## src/rtl/rv32_pkg.sv

```systemverilog
// Shared regfile-write types for the WB arbiter slice.
// No logic; combinational types and constants only.
package rv32_pkg;

  typedef logic [4:0]  reg_addr_t;
  typedef logic [31:0] xlen_t;

  typedef struct packed {
    reg_addr_t addr;
    xlen_t     data;
  } wb_req_t;

  localparam reg_addr_t REG_ZERO = 5'd0;

endpackage

```

## src/rtl/rv32_wb_fifo.sv

```systemverilog
// MDU result FIFO: head visible combinationally, pushed entry readable one cycle later.
// Push is ignored when full and pop when empty; owner gates push with !full.
module rv32_wb_fifo
  import rv32_pkg::*;
#(
  parameter int DEPTH = 2
) (
  input  logic    clk,
  input  logic    rst_n,
  input  logic    push,
  input  wb_req_t din,
  input  logic    pop,
  output wb_req_t head,
  output logic    full,
  output logic    empty
);

  localparam int AW = $clog2(DEPTH);
  localparam logic [AW:0] FULL_CNT = DEPTH[AW:0];

  wb_req_t       mem [DEPTH];
  logic [AW-1:0] wr_ptr;
  logic [AW-1:0] rd_ptr;
  logic [AW:0]   count;
  logic          do_push;
  logic          do_pop;

  assign full    = (count == FULL_CNT);
  assign empty   = (count == '0);
  assign do_push = push && !full;
  assign do_pop  = pop && !empty;
  assign head    = mem[rd_ptr];

  // Power-of-two depth lets the pointers wrap by plain overflow.
  always_ff @(posedge clk or negedge rst_n) begin
    if (!rst_n) begin
      wr_ptr <= '0;
      rd_ptr <= '0;
      count  <= '0;
    end else begin
      if (do_push) wr_ptr <= wr_ptr + 1'b1;
      if (do_pop)  rd_ptr <= rd_ptr + 1'b1;
      case ({do_push, do_pop})
        2'b10:   count <= count + 1'b1;
        2'b01:   count <= count - 1'b1;
        default: count <= count;
      endcase
    end
  end

  always_ff @(posedge clk) begin
    if (do_push) mem[wr_ptr] <= din;
  end

endmodule

```

## src/rtl/rv32_wb_arbiter.sv

```systemverilog
// Regfile write-port arbiter: WB wins same cycle, MDU results drain from a FIFO in free slots (>=1 cycle,
// or 0 with RV32_WBARB_BYPASS_EN); mdu_ready=!full, req_bubble after STARVE_LIMIT blocked-drain cycles.
module rv32_wb_arbiter
  import rv32_pkg::*;
#(
  parameter int BUF_DEPTH    = 2,
  parameter int STARVE_LIMIT = 4
) (
  input  logic        clk,
  input  logic        rst_n,
  input  logic        pipe_we,
  input  logic [4:0]  pipe_waddr,
  input  logic [31:0] pipe_wdata,
  input  logic        mdu_valid,
  output logic        mdu_ready,
  input  logic [4:0]  mdu_waddr,
  input  logic [31:0] mdu_wdata,
  input  logic        sb_set,
  input  logic [4:0]  sb_rd,
  input  logic [4:0]  dec_rs1,
  input  logic [4:0]  dec_rs2,
  input  logic [4:0]  dec_rd,
  output logic        hazard,
  output logic        req_bubble,
  output logic        rf_we,
  output logic [4:0]  rf_waddr,
  output logic [31:0] rf_wdata,
  output logic        busy
);

  localparam int SW = $clog2(STARVE_LIMIT + 1);
  localparam logic [SW-1:0] STARVE_MAX = STARVE_LIMIT[SW-1:0];

  logic          wb_write;
  logic          drain;
  logic          bypass;
  logic          mdu_nz;
  logic          fifo_push;
  logic          fifo_full;
  logic          fifo_empty;
  wb_req_t       fifo_head;
  wb_req_t       mdu_req;
  logic [31:0]   pending;
  logic [31:0]   pending_nxt;
  logic [SW-1:0] starve_cnt;

  // A WB write to x0 does not occupy the port, so it is a free slot.
  assign wb_write  = pipe_we && (pipe_waddr != REG_ZERO);
  assign drain     = !wb_write && !fifo_empty;
  assign mdu_ready = !fifo_full;
  assign mdu_nz    = mdu_valid && (mdu_waddr != REG_ZERO);
  assign mdu_req   = '{addr: mdu_waddr, data: mdu_wdata};

`ifdef RV32_WBARB_BYPASS_EN
  assign bypass = !wb_write && fifo_empty && mdu_nz;
`else
  assign bypass = 1'b0;
`endif

  // x0 results are acknowledged but never stored.
  assign fifo_push = mdu_nz && !fifo_full && !bypass;

  rv32_wb_fifo #(
    .DEPTH (BUF_DEPTH)
  ) u_fifo (
    .clk   (clk),
    .rst_n (rst_n),
    .push  (fifo_push),
    .din   (mdu_req),
    .pop   (drain),
    .head  (fifo_head),
    .full  (fifo_full),
    .empty (fifo_empty)
  );

  always_comb begin
    rf_we    = 1'b0;
    rf_waddr = REG_ZERO;
    rf_wdata = '0;
    if (wb_write) begin
      rf_we    = 1'b1;
      rf_waddr = pipe_waddr;
      rf_wdata = pipe_wdata;
    end else if (drain) begin
      rf_we    = 1'b1;
      rf_waddr = fifo_head.addr;
      rf_wdata = fifo_head.data;
    end else if (bypass) begin
      rf_we    = 1'b1;
      rf_waddr = mdu_waddr;
      rf_wdata = mdu_wdata;
    end
  end

  // Set is applied after the clears so a same-address set wins.
  always_comb begin
    pending_nxt = pending;
    if (drain)  pending_nxt[fifo_head.addr] = 1'b0;
    if (bypass) pending_nxt[mdu_waddr] = 1'b0;
    if (sb_set && (sb_rd != REG_ZERO)) pending_nxt[sb_rd] = 1'b1;
  end

  always_ff @(posedge clk or negedge rst_n) begin
    if (!rst_n) pending <= '0;
    else        pending <= pending_nxt;
  end

  // pending[0] can never be set, so indexing with x0 reads as no hazard.
  assign hazard = pending[dec_rs1] | pending[dec_rs2] | pending[dec_rd];

  always_ff @(posedge clk or negedge rst_n) begin
    if (!rst_n) begin
      starve_cnt <= '0;
    end else if (fifo_empty || drain) begin
      starve_cnt <= '0;
    end else if (starve_cnt != STARVE_MAX) begin
      starve_cnt <= starve_cnt + 1'b1;
    end
  end

  assign req_bubble = (starve_cnt >= STARVE_MAX);
  assign busy       = !fifo_empty || (pending != '0);

endmodule

```

## config.mk

```make
export PLATFORM = asap7
export DESIGN_NAME = rv32_wb_arbiter
export DESIGN_NICKNAME = d
export VERILOG_FILES = /design/src/rtl/rv32_pkg.sv /design/src/rtl/rv32_wb_fifo.sv /design/src/rtl/rv32_wb_arbiter.sv
export SDC_FILE = /design/constraint.sdc
export NUM_CORES = 1
export LEC_CHECK = 0
export BUFFER_PORTS_ARGS = -buffer_cell BUFx4_ASAP7_75t_R
export CAP_MARGIN = 20
export CORE_ASPECT_RATIO = 0.9
export CORE_UTILIZATION = 57
export CORNER = TC
export CTS_CLUSTER_DIAMETER = 30
export CTS_CLUSTER_SIZE = 20
export DETAILED_ROUTE_END_ITERATION = 7
export PLACE_DENSITY = 0.86
export SYNTH_ARGS = -nofsm -noshare
export SYNTH_HDL_FRONTEND = slang
export SYNTH_SLANG_ARGS = --single-unit
```

## constraint.sdc

```tcl
# times in ps, capacitances in fF
create_clock -name clk -period 360 [get_ports clk]
set_clock_uncertainty 20 [all_clocks]
set_input_delay 0 -clock clk [delete_from_list [all_inputs] [get_ports clk]]
set_output_delay 0 -clock clk [all_outputs]
set_load 10 [all_outputs]
```

* Word level (Yosys, flattened, before mapping) *
Memories as Yosys holds them, arrays and structs flattened.
Index checks and enable logic that the tools add are counted.

word-level totals
  bits in latches = 0
  memories kept = 1
  output and inout bits = 42
  ROM bits = 0
  register bits = 39
  bits of input ports = 99
  RAM bits = 74
  word-level logic and storage cells = 72

cells by class
  divide/modulo/power cells = 0
  reductions and logical operators = 21
  multiply operators = 0
  equality and inequality tests = 4
  shifts and indexed selects = 0
  bitwise operators = 5
  mux-type cells = 23
  add/subtract/negate cells = 5
  magnitude comparators = 8

memories
  memory      words  width  rd ports  clocked after memory_dff  wr ports  line                RTL
  u_fifo.mem  2      37     1         0                         1         rv32_wb_fifo.sv:21  wb_req_t mem [DEPTH];

operators with widths
  operator                                                           number
  two-way mux 32 bit                                                 4
  AND 32 bit                                                         1
  inverter 32 bit                                                    1
  OR 32 bit                                                          1
  nonzero test 32 bit                                                1
  less-than comparator 5 x 6 -> 1 bit, second input constant         5
  binary-select mux 1 bit (select 5 bit)                             3
  nonzero test 5 bit                                                 3
  demux 1 bit (select 5 bit)                                         2
  greater-or-equal comparator 5 x 1 -> 1 bit, second input constant  2
  two-way mux 5 bit                                                  2
  logical AND 1 bit                                                  9
  two-way mux 1 bit                                                  9
  two-way mux 3 bit                                                  2
  == test 2 bit, second input constant                               2
  case mux 2 bit (2 select lines)                                    1
  nonzero test 2 bit                                                 2
  adder 3 x 1 -> 3 bit, second input constant                        1
  greater-or-equal comparator 3 bit, second input constant           1
  zero test 1 bit                                                    3
  != test 3 bit, second input constant                               1
  adder 1 bit, second input constant                                 2
  adder 2 x 1 -> 2 bit, second input constant                        1
  == test 2 x 1 -> 1 bit, second input constant                      1
  other kinds (4)                                                    6

* Depth between registers and ports, before layout *
An unclocked memory read counts as a cell.

  depth after elaboration = 10
  gate-level depth with buffers = 8
  depth with buffers taken out = 6

* Cells and area by module *
Synthesis repeated with hierarchy kept, for this count alone.

unflattened totals
  cells, all modules = 815
  area total of the unflattened synthesis = 99.888 µm²

modules (own cells, without submodules)
  module           cells an instance  sequential area each (µm²)  times used  area each (µm²)
  rv32_wb_fifo     383                23.095                      1           50.666
  rv32_wb_arbiter  432                13.268                      1           49.222

* Worst setup path before layout *
No wires, ideal clock.

  path type = reg2reg
  start point = register u_fifo.count[0]
  end point = memory u_fifo.mem[0][15] (netlist bit)
  data arrival time = 282.6 ps
  clock period less this slack = 322.6 ps
  setup time = 20.1 ps
  slack = 37.4 ps
  stages on the path, launching flop included = 8
  data required time = 319.9 ps
  buffers on the path = 2
  cell sequence = DFFASRHQNx1 -> INVx1 -> OR2x2 -> AND3x1 -> BUFx2 -> BUFx2 -> AND3x1 -> AO21x1

between the ends
  word-level cells in the longest chain between the ends = 6

ends and longest elaborated chain
  what                                       line                   RTL
  from (decl)                                rv32_wb_fifo.sv:24     logic [AW:0] count;
  from (signal assigned)                     rv32_wb_fifo.sv:44     2'b10: count <= count + 1'b1;
  from (signal assigned)                     rv32_wb_fifo.sv:45     2'b01: count <= count - 1'b1;
  from (signal assigned)                     rv32_wb_fifo.sv:46     default: count <= count;
  == test 2 bit *                            rv32_wb_fifo.sv:28     assign full = (count == FULL_CNT);
  zero test 1 bit *                          --
  via mdu_ready                              rv32_wb_arbiter.sv:15  output logic mdu_ready,
  logical AND 1 bit                          rv32_wb_arbiter.sv:61  assign fifo_push = mdu_nz && !fifo_full && !bypass;
  logical AND 1 bit *                        rv32_wb_fifo.sv:30     assign do_push = push && !full;
  two-way mux 1 bit *                        rv32_wb_fifo.sv:52     if (do_push) mem[wr_ptr] <= din;
  two-way mux 1 bit (not written as such) *  rv32_wb_fifo.sv:52
  to (decl)                                  rv32_wb_fifo.sv:21

Mark *: on every way through the listed nets, which the timed path passes. The rest lies on a longest branch.

* Worst setup path in the final report *
  start point = register pending[11]
  end point = output hazard

between the ends
  word-level cells in the longest chain between the ends = 4
  elaborated cells between the ends (all ways) = 8
  classes of those cells = 6 x mux; 2 x bitwise

ends and longest elaborated chain
  what                                     line                    RTL
  from (decl)                              rv32_wb_arbiter.sv:43   logic [31:0] pending;
  from (signal assigned)                   rv32_wb_arbiter.sv:105  else pending <= pending_nxt;
  binary-select mux 1 bit (select 5 bit)   rv32_wb_arbiter.sv:109  assign hazard = pending[dec_rs1] | pending[dec_rs2] | pending[dec_rd];
  two-way mux 1 bit (not written as such)  rv32_wb_arbiter.sv:109
  OR 1 bit                                 rv32_wb_arbiter.sv:109
  OR 1 bit *                               rv32_wb_arbiter.sv:109
  to (decl)                                rv32_wb_arbiter.sv:23   output logic hazard,

Every way passes the cells marked *; elsewhere a longest branch is shown, timed or not. The select of a mux whose other input is x is not followed.

==> run_results.csv <==
group,metric,value,unit
run_status,status,"finished, violations left",
run_status,violations,"hold timing, setup timing",
worst_setup_path,crit_arrival,376,ps
layout,area_growth,47.0,%
yosys,async_flop_share,0.345,
grt,grt_pass1_vias,9522,
clocking,path_clk_slew,15,ps
layout,nets,1344,
job,cap_violations,0,
clocking,ctsRootBufferMaster,"BUFx4",
min_path,whs_path_depth,6,
timing,slew_violations,0,
clocking,cts_buffers,17,
worst_setup_path,path_class,"reg -> out",
yosys,synth_area,97.7,µm²
yosys,syn_inst,811,
timing,tightest_slew,182,ps
timing,finalCritPeriodShare,1.10,
power,internal-power,1.87,mW
routing,via_per_inst,8.03,
timing,hold-worst-slack,-0.00994,ps
yosys,syn_avg_cell_area,0.120,µm²
worst_setup_path,r2r-end,"u_fifo.mem[0][36]",
worst_setup_path,ff2ff_path_depth,10,
floorplanning,dieArea,228,µm²
timing,setup_viol,6,
yosys,synth_common_cells,"AO21x1 (180), AND3x1 (85), INVx1 (82), NOR2x1 (82), DFFHQNx1 (74)",
yosys,synth_fa_ha_area_frac,0,
layout,antenna_cells,0,
clocking,clk_latency,86,ps
timing,finalHoldViolations,1,
power,seq_power_share,0.280,
routing,drc_errors,0,
routing,postRouteAntennaNets,0,
power,power.total,3.09,mW
power,powerDensity,21500,nW/µm²
floorplanning,dieHeight,14.4,µm
grt,grt_overflow,0,
worst_setup_path,path_max_fanout,5,
floorplanning,dieWidth,15.8,µm
min_path,hp-start,"sb_rd[3]",
routing,routedWlPerCell,2.79,µm
worst_setup_path,slowest_delay,84,ps
yosys,synth_comb_area_leader,"compound AO/OA/AOI/OAI gates",
timing,setup_tns,-64.8,ps
yosys,synth_most_common_cell,"AO21x1",
yosys,seq_area_frac_synth,0.372,
placement,dp_hpwl,1.67,mm
worst_setup_path,r2r-start,"u_fifo.count[0]",
power,vdd_drop_max,8.44,mV
placement,dp_cells,1043,
worst_setup_path,setup.worst_path.start,"pending[11]",
timing,fmax,2.52,GHz
worst_setup_path,r2r_setup_slack,-3,ps
yosys,ys.flop_type,"DFFHQNx1",
timing,setup_slack,-36.4,ps
grt,grt_pass1_wl,4.95,mm
floorplanning,core_area,167,µm²
layout,final_cells,1348,
yosys,netlist-cell-type-count,35,
clocking,htree_levels,4,
yosys,ys_top_cells_by_area,"DFFHQNx1 (22%), AO21x1 (16%), DFFASRHQNx1 (15%)",
yosys,yosysTopAreaCell,"DFFHQNx1",
power,p_sw,1.22,mW
routing,drtPass1Iterations,4,
min_path,hold_end,"pending[20]",
yosys,synth_seq_cells,113,
yosys,synth_top_area_frac,0.221,
yosys,synth-xor-area-share,0.00821,
placement,gp_congestion,0.589,
placement,place_ws,46.6,ps
grt,grt_max_degree,45,
floorplanning,boundaryPins,141,
clocking,cts.sinks,113,
power,p_leak,125,nW
timing,rsz0062_at_grt,"true",
min_path,hp-class,"in -> reg",
worst_setup_path,path_cells,"NAND2x1 -> OA211x2 -> OR3x1 -> AND3x1 -> OR3x1 -> AO222x2 -> BUFx6f",
worst_setup_path,critical_path.startpoint_type,"flop",
yosys,synth_compound_area_frac,0.278,
clocking,cts_buffer_depth,2,
grt,grt.total_usage,0.172,
worst_setup_path,endpoint_kind,"output pin",
power,pwr-share-clk,0.204,
worst_setup_path,crit_top_cell,"OR3x1",
routing,wl,3.76,mm
floorplanning,rows,45,
floorplanning,initial_core_util,0.584,
yosys,yosys.area_share.simple,0.260,
placement,port_buffers,140,
layout,drive_above_1_share,0.436,
yosys,ys.warnings.count,1,
power,p_sw_frac,0.396,
power,pwr-share-comb,0.516,
clocking,cts_tree,"built",
routing,drt-initial-drc-count,407,
worst_setup_path,cpMaxStageDelayCell,"DFFASRHQNx1",
routing,dr_total_vias,10822,
worst_setup_path,crit_required,340,ps
timing,final.min_clock_period,396,ps
timing,slew_headroom,0.432,
## placed cells by master (no fill, tap or decap), types with 3 or more instances in the layout
cell type / count
BUFx10: 18
DFFHQNx1: 74
AOI221x1: 4
INVx1: 80
AND5x1: 4
AND3x1: 84
OAI22x1: 3
OA21x2: 3
NOR2x1: 78
BUFx4f: 7
OR5x1: 5
AO32x1: 6
OR2x2: 3
NAND2x1: 47
BUFx4: 127
DFFASRHQNx1: 39
XNOR2x2: 4
AND2x2: 26
OR3x1: 22
BUFx24: 8
AND4x1: 8
INVx5: 3
TIEHIx1: 39
AOI21x1: 8
BUFx2: 232
BUFx6f: 19
BUFx3: 42
AO21x1: 179
NOR2x2: 4
OAI21x1: 25
OA211x2: 37
## sequential cells by signal, indices dropped and copies added, names as in the netlist
signal	count
u_fifo.mem	74
pending	32
starve_cnt	3
u_fifo.count	2
u_fifo.rd_ptr	1
u_fifo.wr_ptr	1
## power groups by stage
stage	sequential [mW]	combinational (mW)	clock, mW
after floorplan	0.831	1.02	0
after global placement	0.858	1.19	0
after detailed placement	0.862	1.20	0
after CTS	0.839	1.39	0.619
after global routing	0.866	1.62	0.640
final	0.864	1.59	0.631
## metal layers
metal  GRT usage  wire [µm]  vias up  share of wire
M7             0          2        -        0.00053
M3         0.355       1880     1496           0.50
M1             -          -     3633              -
M6             0          7        2         0.0019
M5        0.0762        285       10          0.076
M2         0.345        937     5350           0.25
M4        0.0643        649      331           0.17
## worst max-delay path, delay by kind of cell (launching register included)
family / cells / cell delay, ps
buffers and inverters: 1 / 24
DFF: 1 / 84
and+or+nand+nor: 4 / 97
AOI/OAI and AO/OA: 2 / 84
## logic make-up (layout without fill, tap and decap cells)
family | count (synthesis) | in the layout
xor gates and xnor gates | 5 | 5
buffers and inverters | 135 | 544
other | 1 | 39
DFF | 113 | 113
AOI/OAI and AO/OA | 272 | 272
and+or+nand+nor | 285 | 285
## worst max-delay path by stage
stage                        endpoint  slack (ps)  cells past startpoint
finish                         hazard         -36                      7
global route                   hazard         -38                      7
CTS                            hazard         -20                      7
detailed placement  u_fifo.mem[0][32]          47                      8
global placement               hazard          50                      7
floorplan           u_fifo.mem[0][15]          37                      7
## per-stage QoR
step / instance area [µm²] / hold slack (ps) / util
3_5_place_dp: 114 / 2.18 / 0.679
2_1_floorplan: 99.4 / -41.2 / -
6_report: 144 / -0.00994 / 0.858
5_1_grt: 144 / -0.793 / 0.858
3_3_place_gp: 114 / 1.18 / 0.679
4_1_cts: 140 / -44.2 / 0.835
## final cells by class
class | instances | area, µm²
inverters | 83 | 3.70
flip-flops and latches | 113 | 36.4
well taps | 90 | 2.62
tie cells | 39 | 1.71
fillers | 536 | 23.7
repair buffers | 429 | 37.8
multi-input cells | 562 | 53.7
clock buffers | 26 | 7.07
clock inverters | 6 | 0.612
## repair_timing
action	CTS	global route
setup endpoints to repair	35	37
pin swaps	7	6
resized for setup	10	49
cloned	0	4
endpoints found under the hold margin	150	31
hold buffers	221	10
setup buffers	24	14
(Power assumes the default switching activity.)
